**config.mk**
```make
export PLATFORM = asap7
export DESIGN_NAME = iq_select_scheduler_flat
export DESIGN_NICKNAME = d
export VERILOG_FILES = /design/src/rtl/iq_select_scheduler_if.sv /design/src/rtl/iq_select_scheduler.sv /design/src/flat_wrapper.sv
export SDC_FILE = /design/constraint.sdc
export NUM_CORES = 1
export LEC_CHECK = 0
export BUFFER_PORTS_ARGS = -buffer_cell BUFx2_ASAP7_75t_R
export CAP_MARGIN = 20
export CORE_ASPECT_RATIO = 0.5
export CORE_MARGIN = 1
export CORE_UTILIZATION = 60
export CORNER = WC
export CTS_BUF_LIST = BUFx2_ASAP7_75t_R
export DETAILED_ROUTE_END_ITERATION = 6
export GPL_ROUTABILITY_DRIVEN = 1
export PLACE_DENSITY = 0.86
export SLEW_MARGIN = 20
export SYNTH_ARGS = -nofsm -noshare
export SYNTH_HDL_FRONTEND = slang
export SYNTH_SLANG_ARGS = --single-unit
```
**constraint.sdc**
```tcl
# times in ps, capacitances in fF
create_clock -name clk -period 7720 [get_ports clk]
set_clock_uncertainty 20 [all_clocks]
set_input_delay 772 -clock clk [delete_from_list [all_inputs] [get_ports clk]]
set_output_delay 772 -clock clk [all_outputs]
set_load 0.5 [all_outputs]
```
**src/rtl/iq_select_scheduler_if.sv**
```systemverilog
// +----------------------------------------------------------------------------+
// | Module      : iq_select_scheduler_if                                       |
// | Description : CIQ <-> select/schedule stage bundle (requests, grants, wake)|
// | Revision    : 1.0 - initial release                                        |
// +----------------------------------------------------------------------------+
`default_nettype none

interface iq_select_scheduler_if #(
    parameter int ENTRIES    = 16,
    parameter int ADDR_W     = 4,
    parameter int AGE_WIDTH  = 5,
    parameter int PRF_WIDTH  = 6,
    parameter int LS_CREDITS = 4
);
    localparam int c_cr_w = $clog2(LS_CREDITS + 1);

    logic                           flush;
    logic [ENTRIES-1:0]             req_alu;
    logic [ENTRIES-1:0]             req_mul;
    logic [ENTRIES-1:0]             req_ls;
    logic [ENTRIES*AGE_WIDTH-1:0]   age_flat;
    logic [ENTRIES*PRF_WIDTH-1:0]   prd_flat;
    logic [ENTRIES-1:0]             prd_v;
    logic                           ls_done;

    logic                           grant_alu0;
    logic                           grant_alu1;
    logic                           grant_mul;
    logic                           grant_ls;
    logic [ADDR_W-1:0]              addr_alu0;
    logic [ADDR_W-1:0]              addr_alu1;
    logic [ADDR_W-1:0]              addr_mul;
    logic [ADDR_W-1:0]              addr_ls;
    logic                           mul_busy;
    logic                           wake_mul_v;
    logic [PRF_WIDTH-1:0]           wake_mul_prd;
    logic [c_cr_w-1:0]              ls_credit;

    modport master (
        output flush, req_alu, req_mul, req_ls, age_flat, prd_flat, prd_v, ls_done,
        input  grant_alu0, grant_alu1, grant_mul, grant_ls,
        input  addr_alu0, addr_alu1, addr_mul, addr_ls,
        input  mul_busy, wake_mul_v, wake_mul_prd, ls_credit
    );

    modport slave (
        input  flush, req_alu, req_mul, req_ls, age_flat, prd_flat, prd_v, ls_done,
        output grant_alu0, grant_alu1, grant_mul, grant_ls,
        output addr_alu0, addr_alu1, addr_mul, addr_ls,
        output mul_busy, wake_mul_v, wake_mul_prd, ls_credit
    );
endinterface

`default_nettype wire

```
**src/rtl/iq_select_scheduler.sv**
```systemverilog
// +----------------------------------------------------------------------------+
// | Module      : iq_select_scheduler                                          |
// | Description : Oldest-first select for ALU0/ALU1/MUL/LS, MUL busy + wakeup, |
// |               LSU credit tracking                                          |
// | Revision    : 1.0 - initial release                                        |
// +----------------------------------------------------------------------------+
`default_nettype none

module iq_select_scheduler #(
    parameter int ENTRIES    = 16,
    parameter int ADDR_W     = 4,
    parameter int AGE_WIDTH  = 5,
    parameter int PRF_WIDTH  = 6,
    parameter int MUL_LAT    = 3,
    parameter int LS_CREDITS = 4
) (
    input  wire logic            clk,
    input  wire logic            rst,
    iq_select_scheduler_if.slave bus
);
    localparam int c_cnt_w = $clog2(MUL_LAT);
    localparam int c_cr_w  = $clog2(LS_CREDITS + 1);
    localparam logic [c_cr_w-1:0]  c_ls_max = c_cr_w'(LS_CREDITS);
    localparam logic [c_cnt_w-1:0] c_cnt_one = c_cnt_w'(1);

    typedef struct packed {
        logic              v;
        logic [ADDR_W-1:0] idx;
    } pick_t;

    typedef enum logic [0:0] {
        S_IDLE = 1'b0,
        S_BUSY = 1'b1
    } state_e;

    // Strict '<' keeps the first (lowest-index) entry on equal ages.
    function automatic pick_t pick_oldest(input logic [ENTRIES-1:0]           req,
                                          input logic [ENTRIES*AGE_WIDTH-1:0] ages);
        logic [AGE_WIDTH-1:0] best_age;
        pick_oldest = '0;
        best_age    = '0;
        for (int i = 0; i < ENTRIES; i++) begin
            if (req[i] && (!pick_oldest.v || (ages[i*AGE_WIDTH +: AGE_WIDTH] < best_age))) begin
                pick_oldest.v   = 1'b1;
                pick_oldest.idx = ADDR_W'(i);
                best_age        = ages[i*AGE_WIDTH +: AGE_WIDTH];
            end
        end
    endfunction

    pick_t              w_pick_alu0, w_pick_alu1, w_pick_mul, w_pick_ls;
    logic [ENTRIES-1:0] w_alu1_req;
    logic               w_block;
    logic               w_gnt_alu0, w_gnt_alu1, w_gnt_mul, w_gnt_ls;

    state_e               state_q, state_d;
    logic [c_cnt_w-1:0]   cnt_q, cnt_d;
    logic [PRF_WIDTH-1:0] mprd_q, mprd_d;
    logic                 mprdv_q, mprdv_d;
    logic                 wake_v_q, wake_v_d;
    logic [PRF_WIDTH-1:0] wake_prd_q, wake_prd_d;
    logic [c_cr_w-1:0]    credit_q, credit_d;

    always_comb begin
        w_block     = rst | bus.flush;
        w_pick_alu0 = pick_oldest(bus.req_alu, bus.age_flat);
        w_alu1_req  = bus.req_alu;
        if (w_pick_alu0.v) begin
            w_alu1_req[w_pick_alu0.idx] = 1'b0;
        end
        w_pick_alu1 = pick_oldest(w_alu1_req, bus.age_flat);
        w_pick_mul  = pick_oldest(bus.req_mul, bus.age_flat);
        w_pick_ls   = pick_oldest(bus.req_ls, bus.age_flat);

        w_gnt_alu0 = w_pick_alu0.v & ~w_block;
        w_gnt_alu1 = w_pick_alu1.v & ~w_block;
        w_gnt_mul  = w_pick_mul.v & (state_q == S_IDLE) & ~w_block;
        // Credit check uses the registered count, so a same-cycle ls_done cannot unblock.
        w_gnt_ls   = w_pick_ls.v & (credit_q != '0) & ~w_block;
    end

    always_comb begin
        state_d = state_q;
        cnt_d   = cnt_q;
        mprd_d  = mprd_q;
        mprdv_d = mprdv_q;
        case (state_q)
            S_IDLE: begin
                if (w_gnt_mul) begin
                    state_d = S_BUSY;
                    cnt_d   = c_cnt_w'(MUL_LAT - 1);
                    mprd_d  = bus.prd_flat[w_pick_mul.idx*PRF_WIDTH +: PRF_WIDTH];
                    mprdv_d = bus.prd_v[w_pick_mul.idx];
                end
            end
            S_BUSY: begin
                cnt_d = cnt_q - c_cnt_one;
                if (cnt_q == c_cnt_one) begin
                    state_d = S_IDLE;
                end
            end
            default: state_d = S_IDLE;
        endcase
        if (bus.flush) begin
            state_d = S_IDLE;
            cnt_d   = '0;
        end
        // Wake is registered: raise it for the last busy cycle (count 1).
        wake_v_d   = (state_d == S_BUSY) && (cnt_d == c_cnt_one) && mprdv_d;
        wake_prd_d = wake_v_d ? mprd_d : '0;
    end

    always_comb begin
        credit_d = credit_q;
        if (bus.flush) begin
            credit_d = c_ls_max;
        end else if (w_gnt_ls && !bus.ls_done) begin
            credit_d = credit_q - c_cr_w'(1);
        end else if (!w_gnt_ls && bus.ls_done && (credit_q != c_ls_max)) begin
            credit_d = credit_q + c_cr_w'(1);
        end
    end

    always_ff @(posedge clk) begin
        if (rst) begin
            state_q    <= S_IDLE;
            cnt_q      <= '0;
            mprd_q     <= '0;
            mprdv_q    <= 1'b0;
            wake_v_q   <= 1'b0;
            wake_prd_q <= '0;
            credit_q   <= c_ls_max;
        end else begin
            state_q    <= state_d;
            cnt_q      <= cnt_d;
            mprd_q     <= mprd_d;
            mprdv_q    <= mprdv_d;
            wake_v_q   <= wake_v_d;
            wake_prd_q <= wake_prd_d;
            credit_q   <= credit_d;
        end
    end

    assign bus.grant_alu0   = w_gnt_alu0;
    assign bus.grant_alu1   = w_gnt_alu1;
    assign bus.grant_mul    = w_gnt_mul;
    assign bus.grant_ls     = w_gnt_ls;
    assign bus.addr_alu0    = w_gnt_alu0 ? w_pick_alu0.idx : '0;
    assign bus.addr_alu1    = w_gnt_alu1 ? w_pick_alu1.idx : '0;
    assign bus.addr_mul     = w_gnt_mul  ? w_pick_mul.idx  : '0;
    assign bus.addr_ls      = w_gnt_ls   ? w_pick_ls.idx   : '0;
    assign bus.mul_busy     = (state_q == S_BUSY);
    assign bus.wake_mul_v   = wake_v_q;
    assign bus.wake_mul_prd = wake_prd_q;
    assign bus.ls_credit    = credit_q;

endmodule

`default_nettype wire

```
**src/flat_wrapper.sv**
```systemverilog
// flat-port wrapper written by rule: the top's interface ports become plain ports
module iq_select_scheduler_flat 
#(
    parameter int ENTRIES    = 16,
    parameter int ADDR_W     = 4,
    parameter int AGE_WIDTH  = 5,
    parameter int PRF_WIDTH  = 6,
    parameter int MUL_LAT    = 3,
    parameter int LS_CREDITS = 4
)
  (clk, rst, bus_flush, bus_req_alu, bus_req_mul, bus_req_ls, bus_age_flat, bus_prd_flat, bus_prd_v, bus_ls_done, bus_grant_alu0, bus_grant_alu1, bus_grant_mul, bus_grant_ls, bus_addr_alu0, bus_addr_alu1, bus_addr_mul, bus_addr_ls, bus_mul_busy, bus_wake_mul_v, bus_wake_mul_prd, bus_ls_credit);
  iq_select_scheduler_if #(.ENTRIES(ENTRIES), .ADDR_W(ADDR_W), .AGE_WIDTH(AGE_WIDTH), .PRF_WIDTH(PRF_WIDTH), .LS_CREDITS(LS_CREDITS)) bus_i ();
  input  wire logic clk;
  input  wire logic rst;
  input wire logic [$bits(bus_i.flush)-1:0] bus_flush;
  input wire logic [$bits(bus_i.req_alu)-1:0] bus_req_alu;
  input wire logic [$bits(bus_i.req_mul)-1:0] bus_req_mul;
  input wire logic [$bits(bus_i.req_ls)-1:0] bus_req_ls;
  input wire logic [$bits(bus_i.age_flat)-1:0] bus_age_flat;
  input wire logic [$bits(bus_i.prd_flat)-1:0] bus_prd_flat;
  input wire logic [$bits(bus_i.prd_v)-1:0] bus_prd_v;
  input wire logic [$bits(bus_i.ls_done)-1:0] bus_ls_done;
  output wire logic [$bits(bus_i.grant_alu0)-1:0] bus_grant_alu0;
  output wire logic [$bits(bus_i.grant_alu1)-1:0] bus_grant_alu1;
  output wire logic [$bits(bus_i.grant_mul)-1:0] bus_grant_mul;
  output wire logic [$bits(bus_i.grant_ls)-1:0] bus_grant_ls;
  output wire logic [$bits(bus_i.addr_alu0)-1:0] bus_addr_alu0;
  output wire logic [$bits(bus_i.addr_alu1)-1:0] bus_addr_alu1;
  output wire logic [$bits(bus_i.addr_mul)-1:0] bus_addr_mul;
  output wire logic [$bits(bus_i.addr_ls)-1:0] bus_addr_ls;
  output wire logic [$bits(bus_i.mul_busy)-1:0] bus_mul_busy;
  output wire logic [$bits(bus_i.wake_mul_v)-1:0] bus_wake_mul_v;
  output wire logic [$bits(bus_i.wake_mul_prd)-1:0] bus_wake_mul_prd;
  output wire logic [$bits(bus_i.ls_credit)-1:0] bus_ls_credit;
  assign bus_i.flush = bus_flush;
  assign bus_i.req_alu = bus_req_alu;
  assign bus_i.req_mul = bus_req_mul;
  assign bus_i.req_ls = bus_req_ls;
  assign bus_i.age_flat = bus_age_flat;
  assign bus_i.prd_flat = bus_prd_flat;
  assign bus_i.prd_v = bus_prd_v;
  assign bus_i.ls_done = bus_ls_done;
  assign bus_grant_alu0 = bus_i.grant_alu0;
  assign bus_grant_alu1 = bus_i.grant_alu1;
  assign bus_grant_mul = bus_i.grant_mul;
  assign bus_grant_ls = bus_i.grant_ls;
  assign bus_addr_alu0 = bus_i.addr_alu0;
  assign bus_addr_alu1 = bus_i.addr_alu1;
  assign bus_addr_mul = bus_i.addr_mul;
  assign bus_addr_ls = bus_i.addr_ls;
  assign bus_mul_busy = bus_i.mul_busy;
  assign bus_wake_mul_v = bus_i.wake_mul_v;
  assign bus_wake_mul_prd = bus_i.wake_mul_prd;
  assign bus_ls_credit = bus_i.ls_credit;
  iq_select_scheduler #(.ENTRIES(ENTRIES), .ADDR_W(ADDR_W), .AGE_WIDTH(AGE_WIDTH), .PRF_WIDTH(PRF_WIDTH), .MUL_LAT(MUL_LAT), .LS_CREDITS(LS_CREDITS)) u_core (.clk(clk), .rst(rst), .bus(bus_i));
endmodule
```
Yosys cells after proc, flatten, opt, wreduce, memory -nomap -nowiden

Cells that the tools add are included.

Multiplexer cells: 146
Reductions and logical operators: 192
Add/sub/neg operators: 3
Equality and inequality tests: 3
Bitwise logic cells: 12
Order comparisons: 63
Shift operators: 1
Multipliers: 1

Operators with widths:

| kind                  | count |
|---|---|
| $mux W5               | 124 |
| $lt A5 B5 Y1          | 60 |
| $shiftx A96 B8 Y6     | 1 |
| $logic_and A1 B1 Y1   | 66 |
| $logic_not A1 Y1      | 62 |
| $logic_or A1 B1 Y1    | 60 |
| $and A16 B16 Y16      | 1 |
| $mux W16              | 1 |
| $mux W4               | 4 |
| $not A16 Y16          | 1 |
| $mux W6               | 2 |
| $lt A4 B5 Y1 const B  | 2 |
| $mux W1               | 7 |
| $and A1 B1 Y1         | 6 |
| $mul A4 B2 Y6 const B | 1 |
| $mux W3               | 2 |
| $bmux W1 S4           | 1 |
| $demux W1 S4          | 1 |
| $eq A2 B1 Y1 const B  | 2 |
| $ge A4 B1 Y1 const B  | 1 |
| $mux W2               | 2 |
| $pmux W2 S2           | 1 |
| $reduce_or A2 Y1      | 2 |
| $add A3 B1 Y3 const B | 1 |
| 8 further kinds       | 10 |

Flip-flop bits (word level): 20
Input port bits: 244
Output and inout port bits: 31

Logic depth before layout (Yosys ltp)

Gate-level depths: netlist of the first run.

Depth after elaboration: 131
Mapped depth: 131
Mapped depth without buffers: 107

Worst setup path after synthesis of the first run

OpenSTA, ideal clock, no wires.

Kind: input-to-output
Start point: input port bus_age_flat[8]
End point: output port bus_addr_alu1[0]
Path buffers: 21
Arrival: 6376.4 ps
Stages on the path: 127
Path slack: 551.6 ps
Cells stage by stage: BUFx3 > INVx3 > AO22x1 > AO21x1 > OA211x2 > BUFx6f > OR3x1 > AND5x1 > OA31x2 > BUFx6f > AO221x1 > OA211x2 > OA31x2 > BUFx6f > BUFx6f > NOR2x1 > AOI221x1 > AOI211x1 > [... 91 more ...] > OAI21x1 > BUFx6f > AO21x1 > AO22x1 > OA221x2 > OAI21x1 > NAND2x2 > OA21x2 > MAJx2 > MAJx2 > AO211x2 > OA211x2 > MAJx2 > MAJx2 > AND3x1 > OA21x2 > OA21x2 > OA21x2

Cells in the longest elaborated chain, start to end: 130
Elaborated cells between the ends (all ways): 189
Classes of those cells: 32 x order compare; 64 x mux; 3 x bitwise; 90 x reduce/logical

Ends and longest elaborated chain:

| item                                                    | RTL line                   | text |
|---|---|---|
| start: declaration                                      | flat_wrapper.sv:19         | `input wire logic [$bits(bus_i.age_flat)-1:0] bus_age_flat;` |
| $lt A5 B5 Y1                                            | iq_select_scheduler.sv:43  | `if (req[i] && (!pick_oldest.v \|\| (ages[i*AGE_WIDTH +: AGE_WIDTH] < best_age))) begin` |
| $logic_or A1 B1 Y1                                      | iq_select_scheduler.sv:43  |  |
| $logic_and A1 B1 Y1                                     | iq_select_scheduler.sv:43  |  |
| $mux W5                                                 | iq_select_scheduler.sv:43  |  |
| $lt A5 B5 Y1 / $logic_not A1 Y1 (equally long branches) | iq_select_scheduler.sv:43  |  |
| $logic_or A1 B1 Y1                                      | iq_select_scheduler.sv:43  |  |
| $logic_and A1 B1 Y1                                     | iq_select_scheduler.sv:43  |  |
| $mux W5                                                 | iq_select_scheduler.sv:43  |  |
| [... 114 more ...]                                      | n/a                        |  |
| $logic_and A1 B1 Y1                                     | iq_select_scheduler.sv:43  |  |
| $mux W5                                                 | iq_select_scheduler.sv:43  |  |
| $lt A5 B5 Y1 / $logic_not A1 Y1 (equally long branches) | iq_select_scheduler.sv:43  |  |
| $logic_or A1 B1 Y1                                      | iq_select_scheduler.sv:43  |  |
| $logic_and A1 B1 Y1                                     | iq_select_scheduler.sv:43  |  |
| $mux W5 (*)                                             | iq_select_scheduler.sv:43  |  |
| $and A1 B1 Y1                                           | iq_select_scheduler.sv:76  | `w_gnt_alu1 = w_pick_alu1.v & ~w_block;` |
| $mux W4 (*)                                             | iq_select_scheduler.sv:149 | `assign bus.addr_alu1 = w_gnt_alu1 ? w_pick_alu1.idx : '0;` |
| end: declaration                                        | flat_wrapper.sv:28         | `output wire logic [$bits(bus_i.addr_alu1)-1:0] bus_addr_alu1;` |

Every way passes the cells marked *; elsewhere a longest branch is shown, timed or not.

Worst setup path in the final report of the first run

Start point: input port bus_req_alu[0]
End point: output port bus_addr_alu1[1]

Cells in the longest elaborated chain, start to end: 131
Elaborated cells between the ends (all ways): 192
Classes of those cells: 32 x order compare; 66 x mux; 3 x bitwise; 91 x reduce/logical

Ends and longest elaborated chain:

| item                                                    | RTL line                   | text |
|---|---|---|
| start: declaration                                      | flat_wrapper.sv:16         | `input wire logic [$bits(bus_i.req_alu)-1:0] bus_req_alu;` |
| $mux W5                                                 | iq_select_scheduler.sv:43  |  |
| $lt A5 B5 Y1 / $logic_not A1 Y1 (equally long branches) | iq_select_scheduler.sv:43  |  |
| $logic_or A1 B1 Y1                                      | iq_select_scheduler.sv:43  |  |
| $logic_and A1 B1 Y1                                     | iq_select_scheduler.sv:43  |  |
| $mux W5                                                 | iq_select_scheduler.sv:43  |  |
| $lt A5 B5 Y1 / $logic_not A1 Y1 (equally long branches) | iq_select_scheduler.sv:43  |  |
| $logic_or A1 B1 Y1                                      | iq_select_scheduler.sv:43  |  |
| $logic_and A1 B1 Y1                                     | iq_select_scheduler.sv:43  |  |
| [... 115 more ...]                                      | n/a                        |  |
| $logic_and A1 B1 Y1                                     | iq_select_scheduler.sv:43  |  |
| $mux W5                                                 | iq_select_scheduler.sv:43  |  |
| $lt A5 B5 Y1 / $logic_not A1 Y1 (equally long branches) | iq_select_scheduler.sv:43  |  |
| $logic_or A1 B1 Y1                                      | iq_select_scheduler.sv:43  |  |
| $logic_and A1 B1 Y1                                     | iq_select_scheduler.sv:43  |  |
| $mux W5 (*)                                             | iq_select_scheduler.sv:43  |  |
| $and A1 B1 Y1                                           | iq_select_scheduler.sv:76  |  |
| $mux W4 (*)                                             | iq_select_scheduler.sv:149 |  |

Marked as above.

==> results.py, run 1 <==
metrics = {
    "synth": {
        "yosys-top-cells-count": "INVx1 (248), AO21x1 (233), NAND2x1 (211)",
        "yosys.area_share.xor_xnor": 0.00211,
        "synth_comb_area_leader": "compound AO/OA/AOI/OAI gates",
        "synth_area_per_cell_sq_um": 0.103,
        "synth-seq-cells": 20,
        "compound_gate_portion_of_the_synthesized_area": 0.543,
        "yosys-top-cells-area": "OA21x2 (9.2%), AO21x1 (8.9%), NAND2x1 (8.1%), OA211x2 (7.4%), AND2x2 (5.1%)",
        "synth-adder-area-share": 0.0512,
        "synthMostInstantiatedCell": "INVx1",
        "predominant_post_synthesis_flop_cell": "DFFHQNx1",
        "fraction_of_the_yosys_area_taken_by_sequential_cells": 0.0256,
        "synthDominantCellAreaShare": 0.0918,
        "synth.yosys.warnings": 1,
        "postSynthNetCount": 2460,
        "postSynth.asyncResetShare": 0,
        "synth_cell_type_count": 50,
        "post_synth_instance_area_sq_um": 228,
        "synth_cells": 2216,
        "synth_simple_gate_area_frac": 0.280,
        "synthDominantAreaCellType": "OA21x2",
    },
    "grt": {
        "via_count_of_the_first_global_routing_pass": 19802,
        "largest_net_degree_at_the_start_of_global_routing": 91,
        "grt_first_pass_wirelength_um": 9850,
        "globalRouteOverflowTotal": 0,
        "grt_usage": 0.159,
    },
    "cells_and_area": {
        "n_fill_cell": 1976,
        "layout-drive-gt1-share": 0.449,
        "seq_area_sq_um": 5.83,
        "antenna_cells_inserted": 0,
        "nNetsFinal": 2664,
        "area_growth_pct": 8.00,
        "multiInputGateArea_sq_um": 201,
    },
    "timing": {
        "post-route-worst-setup-slack_ps": 113,
        "final-max-slew-violation-count": 0,
        "tightest_slew_ps": 236,
        "final_worst_path_cycle_share": 0.985,
        "finish_stage_setup_viols": 0,
        "fin_crit_ps": 7607,
        "maximum_frequency_from_static_timing_analysis_mhz": 131,
        "final.hold.worst_slack_ps": 86.4,
        "max_slew_margin": 0.264,
        "post_route_setup_tns_ps": 0,
        "finalHoldViolCount": 0,
    },
    "place": {
        "pre_cts_slack_ps": -123,
        "dp_hpwl_um": 5370,
        "portBuffers": 274,
        "gp_congestion": 0.636,
    },
    "floorplanning": {
        "die_area_sq_um": 467,
        "initial_utilization": 0.614,
        "die_span_in_x_um": 29.6,
        "row_count": 50,
        "top_level_ports": 275,
        "die_height_um": 15.8,
        "core_area_sq_um": 371,
    },
    "critical_path": {
        "path_delay_family": "compound AO/OA/AOI/OAI gates",
        "critical_path.startpoint_type": "input port",
        "worst-path-buf-inv": 9,
        "path_common_cell": "AO21x1",
        "crit_path_end_kind": "primary output",
        "worst_path_largest_cell_delay_ps": 99,
        "worst_ep_arrival_time_ps": 6815,
        "crit_path_top_delay_cell": "OR4x2",
        "crit_fanout": 14,
        "criticalPathCategory": "in2out",
        "worstPathRequired_ps": 6928,
    },
    "cts": {
        "number_of_buffers_on_the_longest_clock_path": 2,
        "worst_setup_hold_path_clk_slew_ps": 52,
        "maximum_level_of_the_cts_h_tree": 1,
        "clk_latency_ps": 69,
        "clock_sink_count": 20,
        "tritoncts.num_buffers": 3,
        "clock_tree.root_cell": "BUFx2",
        "tritoncts_clock_tree": "done",
    },
    "detailed_routing": {
        "routed_wirelength_um": 6600,
        "postRouteAntennaNets": 0,
        "route.vias.total": 23352,
        "total_iterations_of_the_first_detailed_routing_run": 4,
        "post_drt_via_cell_ratio": 9.18,
        "drt_iter0_markers": 665,
        "route.detailed.drc": 0,
        "avgRoutedWirePerCell_um": 2.59,
    },
    "pwr": {
        "peakVddDrop_mv": 0.482,
        "clock_power_share": 0.005,
        "switchingPower_uw": 99.8,
        "power.density_nw_per_um2": 810,
        "p_leak_nw": 2570,
        "power_share_of_the_combinational_group": 0.980,
        "power.share.switching": 0.501,
        "power_report.internal_total_uw": 96.9,
        "finalPower_uw": 199,
        "power_frac_seq": 0.015,
    },
    "hold_path": {
        "holdCritPathClass": "reg2reg",
    },
    "outcome": {
        "outcome": "finished, final reports clean",
    },
    "run": {
        "drv_cap": 0,
    },
}
==> power by group through the flow <==
stage               Combinational (mW)  Clock (mW)  Sequential [mW]
global route                     0.202     0.00113          0.00299
finish                           0.195     0.00107          0.00298
CTS                              0.187     0.00106          0.00298
floorplan                        0.172           0          0.00308
detailed placement               0.186           0          0.00309
global placement                 0.184           0          0.00308
==> cell families after synthesis <==
kind of cell	Yosys count
AOI/OAI and AO/OA	1020
xor gates and xnor gates	3
adders and majority gates	89
buffers and inverters	386
DFF	20
and+or+nand+nor	698
==> layout by cell type (no fill, tap or decap), types with 14 or more instances in the layout <==
master	instances
NOR2x1	68
OR2x2	51
OA211x2	144
OA31x2	16
AO21x1	228
OAI22x1	17
OAI21x1	78
OR4x1	14
OA21x2	205
MAJx2	89
AO211x2	26
INVx1	248
AO32x1	16
AO31x2	14
AO22x1	33
AND4x1	14
AOI221x1	19
AOI211x1	19
NAND2x1	210
OR3x1	85
DFFHQNx1	20
BUFx2	320
AOI21x1	68
OA22x2	16
AO221x1	48
AND3x1	89
AND2x2	134
AOI22x1	37
==> stage by stage <==
stage	std cells	utilization	instance area (sq um)
floorplan	2216	-	228
global placement	2493	0.650	241
detailed placement	2495	0.651	241
CTS	2511	0.654	243
global route	2545	0.663	246
finish	2545	0.663	246
==> flip-flops by register name, indices dropped and copies added (netlist names) <==
name                     cells
u_core.bus.wake_mul_prd      6
u_core.mprd_q                6
u_core.bus.mul_busy          1
u_core.bus.wake_mul_v        1
u_core.cnt_q                 2
u_core.mprdv_q               1
u_core.bus.ls_credit         3
==> final timing paths <==
kind	from	to	slack (ps)	cells after the start
worst max-delay path	bus_req_alu[0]	bus_addr_alu1[1]	113	115
worst max register to register	u_core.bus.mul_busy	u_core.mprd_q[1]	7241	7
worst min register to register	u_core.bus.ls_credit[2]	u_core.bus.ls_credit[2]	86	2
worst min-delay path	u_core.bus.ls_credit[2]	u_core.bus.ls_credit[2]	86	2
==> timing repair <==
item / in CTS / in global routing
gates resized for setup: 0 / 8
setup buffers: 12 / 29
cloned: 0 / 5
setup endpoints to repair: 4 / 4
hold buffers: 0 / 0
pin swaps: 3 / 13
==> metal layers <==
layer  vias to the layer above  GRT usage  wire length [um]
M1                        8636          -                 -
M2                       12017      0.362              2010
M3                        2374      0.332              3200
M4                         323     0.0350              1100
M5                           2     0.0368               301
M6                           0          0                 2
M7                           -          0                 0
==> cell type report <==
cell class	count	area share
multi-input combinational	1815	0.816
timing repair buffer	328	0.0993
inverter	252	0.0451
sequential	20	0.0237
tap	126	0.0149
clock buffer	3	0.000889
clock inverter	1	0.000237
==> worst reg2reg max path: stages (launching register included) <==
cell      delay, ps
DFFHQNx1         89
AND2x2           35
OAI21x1          34
INVx1            65
AND3x1           86
AND3x1           57
AO221x1          41
AND2x2           34
Power figures use the tool's default switching activity.
==> run 2: changes to the inputs <==
CELL_PAD_IN_SITES_DETAIL_PLACEMENT = 1   (was default)
CELL_PAD_IN_SITES_GLOBAL_PLACEMENT = 1   (was default)
CORE_UTILIZATION = 45   (was 60)
PLACE_DENSITY = 0.85   (was 0.86)
==> results.py, run 2 (synthesized netlist as in run 1, its figures left out) <==
metrics = {
    "cts": {
        "tritoncts.num_buffers": 3,
        "maximum_level_of_the_cts_h_tree": 1,
        "tritoncts_clock_tree": "done",
        "worst_setup_hold_path_clk_slew_ps": 56,
        "number_of_buffers_on_the_longest_clock_path": 2,
        "clock_sink_count": 20,
        "clock_tree.root_cell": "BUFx2",
        "cts_hold_repair.buffers": 0,
        "clk_latency_ps": 71,
    },
    "run": {
        "drv_cap": 0,
    },
    "pwr": {
        "power.density_nw_per_um2": 820,
        "peakVddDrop_mv": 0.455,
        "p_leak_nw": 2580,
    },
    "cells_and_area": {
        "multiInputGateArea_sq_um": 201,
        "nNetsFinal": 2665,
        "layout-drive-gt1-share": 0.449,
        "antenna_cells_inserted": 0,
        "finish.utilization": 0.496,
        "area_growth_pct": 8.26,
        "seq_area_sq_um": 5.83,
        "layout.cells.most_common_list": "BUFx2 (320), INVx1 (248), AO21x1 (229), NAND2x1 (210), OA21x2 (205)",
        "layout_commonest_cell": "BUFx2",
        "n_fill_cell": 3880,
    },
    "detailed_routing": {
        "total_iterations_of_the_first_detailed_routing_run": 7,
        "route.vias.total": 23449,
        "drt_iter0_markers": 645,
        "avgRoutedWirePerCell_um": 2.90,
        "post_drt_via_cell_ratio": 9.14,
        "route.detailed.drc": 1,
        "routed_wirelength_um": 7430,
        "postRouteAntennaNets": 0,
    },
    "critical_path": {
        "rrSetupSlack_ps": 7230,
        "worstPathRequired_ps": 6928,
        "critical_path.startpoint_type": "input port",
        "path_common_cell": "AO21x1",
        "crit_path_end_kind": "primary output",
        "worst_path_largest_cell_delay_ps": 98,
        "crit_path_top_delay_cell": "OR4x2",
        "worst_ep_arrival_time_ps": 6808,
        "criticalPathCategory": "in2out",
        "crit_fanout": 16,
    },
    "timing": {
        "final-max-slew-violation-count": 0,
        "fin_crit_ps": 7600,
        "max_slew_margin": 0.269,
        "maximum_frequency_from_static_timing_analysis_mhz": 132,
        "final_worst_path_cycle_share": 0.984,
        "post-route-worst-setup-slack_ps": 120,
        "tightest_slew_ps": 234,
        "finalHoldViolCount": 0,
        "finish_stage_setup_viols": 0,
    },
    "outcome": {
        "outcome": "finished, violations left",
        "violations_in_the_final_reports": "design-rule violations",
    },
    "floorplanning": {
        "die_span_in_x_um": 33.8,
        "initial_utilization": 0.458,
        "die_area_sq_um": 606,
        "row_count": 58,
        "top_level_ports": 275,
        "core_area_sq_um": 497,
        "die_height_um": 17.9,
    },
    "place": {
        "portBuffers": 274,
        "dp_hpwl_um": 6110,
        "pre_cts_slack_ps": -171,
        "gp_congestion": 0.630,
    },
    "grt": {
        "globalRouteOverflowTotal": 0,
        "via_count_of_the_first_global_routing_pass": 21203,
        "grt_usage": 0.139,
        "largest_net_degree_at_the_start_of_global_routing": 65,
        "grt_first_pass_wirelength_um": 11100,
    },
    "hold_path": {
        "holdCritPathClass": "reg2reg",
    },
}
## run 2: timing repair
item | 4_1_cts | 5_1_grt
endpoints found under the setup margin | 4 | 4
setup buffers | 14 | 25
gates cloned | 0 | 4
resized for setup | 0 | 8
pin swaps | 5 | 13
## run 2: cell type report
class,count,area share
well taps,146,0.0173
inverters,252,0.0450
repair buffers,330,0.100
clock buffers,3,0.000886
flip-flops and latches,20,0.0236
clock inverters,1,0.000295
multi-input cells,1814,0.813
## run 2: worst paths after layout
path,startpoint,to,depth (start not counted)
worst min-delay path,u_core.mprdv_q,u_core.mprdv_q,2
worst min register to register,u_core.mprdv_q,u_core.mprdv_q,2
worst max register to register,u_core.bus.mul_busy,u_core.bus.wake_mul_prd[2],7
worst max-delay path,bus_req_alu[0],bus_addr_alu1[3],117
## run 2: report_power, final
part | internal (mW) | switching, mW
registers | 0.00284 | 0.0000793
logic | 0.0946 | 0.101
clock network | 0.000361 | 0.000792
## run 2: per-stage QoR
stage	cell area [sq um]	total power [mW]	hold slack (ps)	std cells	setup TNS [ps]
CTS	244	0.195	88.0	2537	0
global placement	242	0.189	86.2	2519	-42.9
detailed placement	242	0.192	88.0	2519	-685
floorplan	228	0.175	84.1	2216	0
finish	247	0.202	87.9	2566	0
global route	247	0.209	91.5	2566	-65.2
## run 2: worst max-delay path, delay by kind of cell
family,cells,cell delay (ps)
AOI/OAI and AO/OA,80,4102
adders and majority gates,5,237
buffers and inverters,12,528
and+or+nand+nor,20,1134
## run 2: metal layers
layer	vias up	routed length, um	global-route usage	share of wire
M1	8635	-	-	-
M2	12585	2510	0.312	0.34
M3	1911	3670	0.298	0.49
M4	318	927	0.0251	0.12
M5	0	320	0.0327	0.043
M6	0	0	0	0
M7	-	0	0	0
==> run 3: changes to the inputs <==
CTS_BUF_LIST = BUFx4_ASAP7_75t_R   (was BUFx2_ASAP7_75t_R)
==> results.py, run 3 (synthesized netlist as in run 1, its figures left out) <==
metrics = {
    "outcome": {
        "outcome": "finished, violations left",
        "violations_in_the_final_reports": "design-rule violations",
    },
    "cells_and_area": {
        "layout-drive-gt1-share": 0.449,
        "final_design_area_no_fill_sq_um": 247,
        "seq_area_sq_um": 5.83,
        "layout.cells.most_common_list": "BUFx2 (317), INVx1 (248), AO21x1 (229), NAND2x1 (210), OA21x2 (205)",
        "finish.cell_count_without_fillers": 2566,
        "layout_commonest_cell": "BUFx2",
        "area_growth_pct": 8.30,
        "nNetsFinal": 2665,
        "finish.utilization": 0.496,
        "n_fill_cell": 3880,
        "multiInputGateArea_sq_um": 201,
        "antenna_cells_inserted": 0,
    },
    "cts": {
        "clock_tree.root_cell": "BUFx4",
        "clk_latency_ps": 75,
        "worst_setup_hold_path_clk_slew_ps": 35,
        "tritoncts.num_buffers": 3,
        "tritoncts_clock_tree": "done",
        "maximum_level_of_the_cts_h_tree": 1,
        "number_of_buffers_on_the_longest_clock_path": 2,
        "clock_sink_count": 20,
    },
    "floorplanning": {
        "die_area_sq_um": 606,
        "initial_utilization": 0.458,
        "die_height_um": 17.9,
        "core_area_sq_um": 497,
        "die_span_in_x_um": 33.8,
        "top_level_ports": 275,
        "row_count": 58,
    },
    "pwr": {
        "finalPower_uw": 202,
        "peakVddDrop_mv": 0.455,
        "p_leak_nw": 2580,
        "power.density_nw_per_um2": 820,
    },
    "critical_path": {
        "crit_fanout": 16,
        "worstPathRequired_ps": 6928,
        "worst_ep_arrival_time_ps": 6802,
        "path_common_cell": "AO21x1",
        "path_delay_family": "compound AO/OA/AOI/OAI gates",
        "rr_startpoint": "u_core.bus.mul_busy",
        "crit_path_end_kind": "primary output",
        "worst-path-buf-inv": 10,
        "worstSetupEndpoint": "bus_addr_alu1[3]",
        "criticalPathCategory": "in2out",
        "rrSetupSlack_ps": 7238,
        "critical_path.startpoint_type": "input port",
        "worst_path_largest_cell_delay_ps": 98,
        "worst_setup_path_startpoint": "bus_req_alu[0]",
        "timing.critical_path.depth": 116,
        "crit_path_top_delay_cell": "OR4x2",
        "rr_worst_depth": 7,
        "regToRegEndpoint": "u_core.bus.wake_mul_prd[2]",
    },
    "place": {
        "pre_cts_slack_ps": -171,
        "detailed_place.area_sq_um": 242,
        "post-place-cells": 2519,
        "gp_congestion": 0.630,
        "dp_hpwl_um": 6110,
        "portBuffers": 274,
    },
    "timing": {
        "final.hold.worst_slack_ps": 88.6,
        "final-max-slew-violation-count": 0,
        "finish_stage_setup_viols": 0,
        "post-route-worst-setup-slack_ps": 126,
        "final_worst_path_cycle_share": 0.984,
        "fin_crit_ps": 7594,
        "finalHoldViolCount": 0,
        "post_route_setup_tns_ps": 0,
        "max_slew_margin": 0.269,
        "maximum_frequency_from_static_timing_analysis_mhz": 132,
        "tightest_slew_ps": 234,
    },
    "run": {
        "drv_cap": 0,
    },
    "detailed_routing": {
        "wl_m2_um": 2510,
        "post_drt_via_cell_ratio": 9.10,
        "m3RoutedLength_um": 3680,
        "m4RoutedLength_um": 920,
        "total_iterations_of_the_first_detailed_routing_run": 7,
        "postRouteAntennaNets": 0,
        "drt_iter0_markers": 700,
        "routed_wirelength_um": 7420,
        "avgRoutedWirePerCell_um": 2.89,
        "maxUsedRoutingLayer": "M5",
        "route.detailed.drc": 1,
        "route.vias.total": 23346,
    },
    "grt": {
        "via_count_of_the_first_global_routing_pass": 21204,
        "largest_net_degree_at_the_start_of_global_routing": 65,
        "grt_first_pass_wirelength_um": 11100,
        "globalRouteOverflowTotal": 0,
        "grt_usage": 0.139,
    },
    "hold_path": {
        "holdCritPathClass": "reg2reg",
    },
}
run 3: cell types whose count changed in the layout (fill, tap and decap cells not counted):
cell | previous run | this run
BUFx2 | 320 | 317
BUFx4 | 0 | 3
run 3: layout make-up:
cell class | instances | share of cell area
Tap cell | 146 | 0.0173
Clock inverter | 1 | 0.000295
Clock buffer | 3 | 0.00124
Timing Repair Buffer | 330 | 0.100
Sequential cell | 20 | 0.0236
Multi-Input combinational cell | 1814 | 0.813
Inverter | 252 | 0.0450
run 3: what timing repair did:
| action | in CTS | in global routing |
|---|---|---|
| resized for setup | 0 | 8 |
| pin swaps | 5 | 13 |
| endpoints found under the setup margin | 4 | 4 |
| setup buffers | 14 | 25 |
| gates cloned | 0 | 4 |
| hold buffers | 0 | 0 |
| endpoints found under the hold margin | 0 | 0 |
run 3: layer usage:
layer | vias up | global-route usage
M1 | 8635 | -
M2 | 12555 | 0.312
M7 | - | 0
M3 | 1865 | 0.298
M4 | 291 | 0.0251
M6 | 0 | 0
M5 | 0 | 0.0327
run 3: how the worst min path moves through the flow:
stage	from	endpoint	slack [ps]	depth (start not counted)
after floorplan	u_core.bus.ls_credit[2]	u_core.bus.ls_credit[2]	84	2
after global placement	u_core.bus.ls_credit[2]	u_core.bus.ls_credit[2]	86	2
after detailed placement	u_core.bus.ls_credit[2]	u_core.bus.ls_credit[2]	88	2
after CTS	u_core.bus.ls_credit[2]	u_core.bus.ls_credit[2]	89	2
after global routing	u_core.bus.ls_credit[2]	u_core.bus.ls_credit[2]	93	2
final	u_core.mprdv_q	u_core.mprdv_q	89	2
run 3: where the power goes:
part | internal, mW | switching (mW)
Sequential | 0.00285 | 0.0000791
Combinational | 0.0946 | 0.101
Clock | 0.000593 | 0.000783
run 3: worst min-delay path, stage by stage, from the launching register on:
cell      delay [ps]
DFFHQNx1          80
AO222x2           41
NOR2x1            13
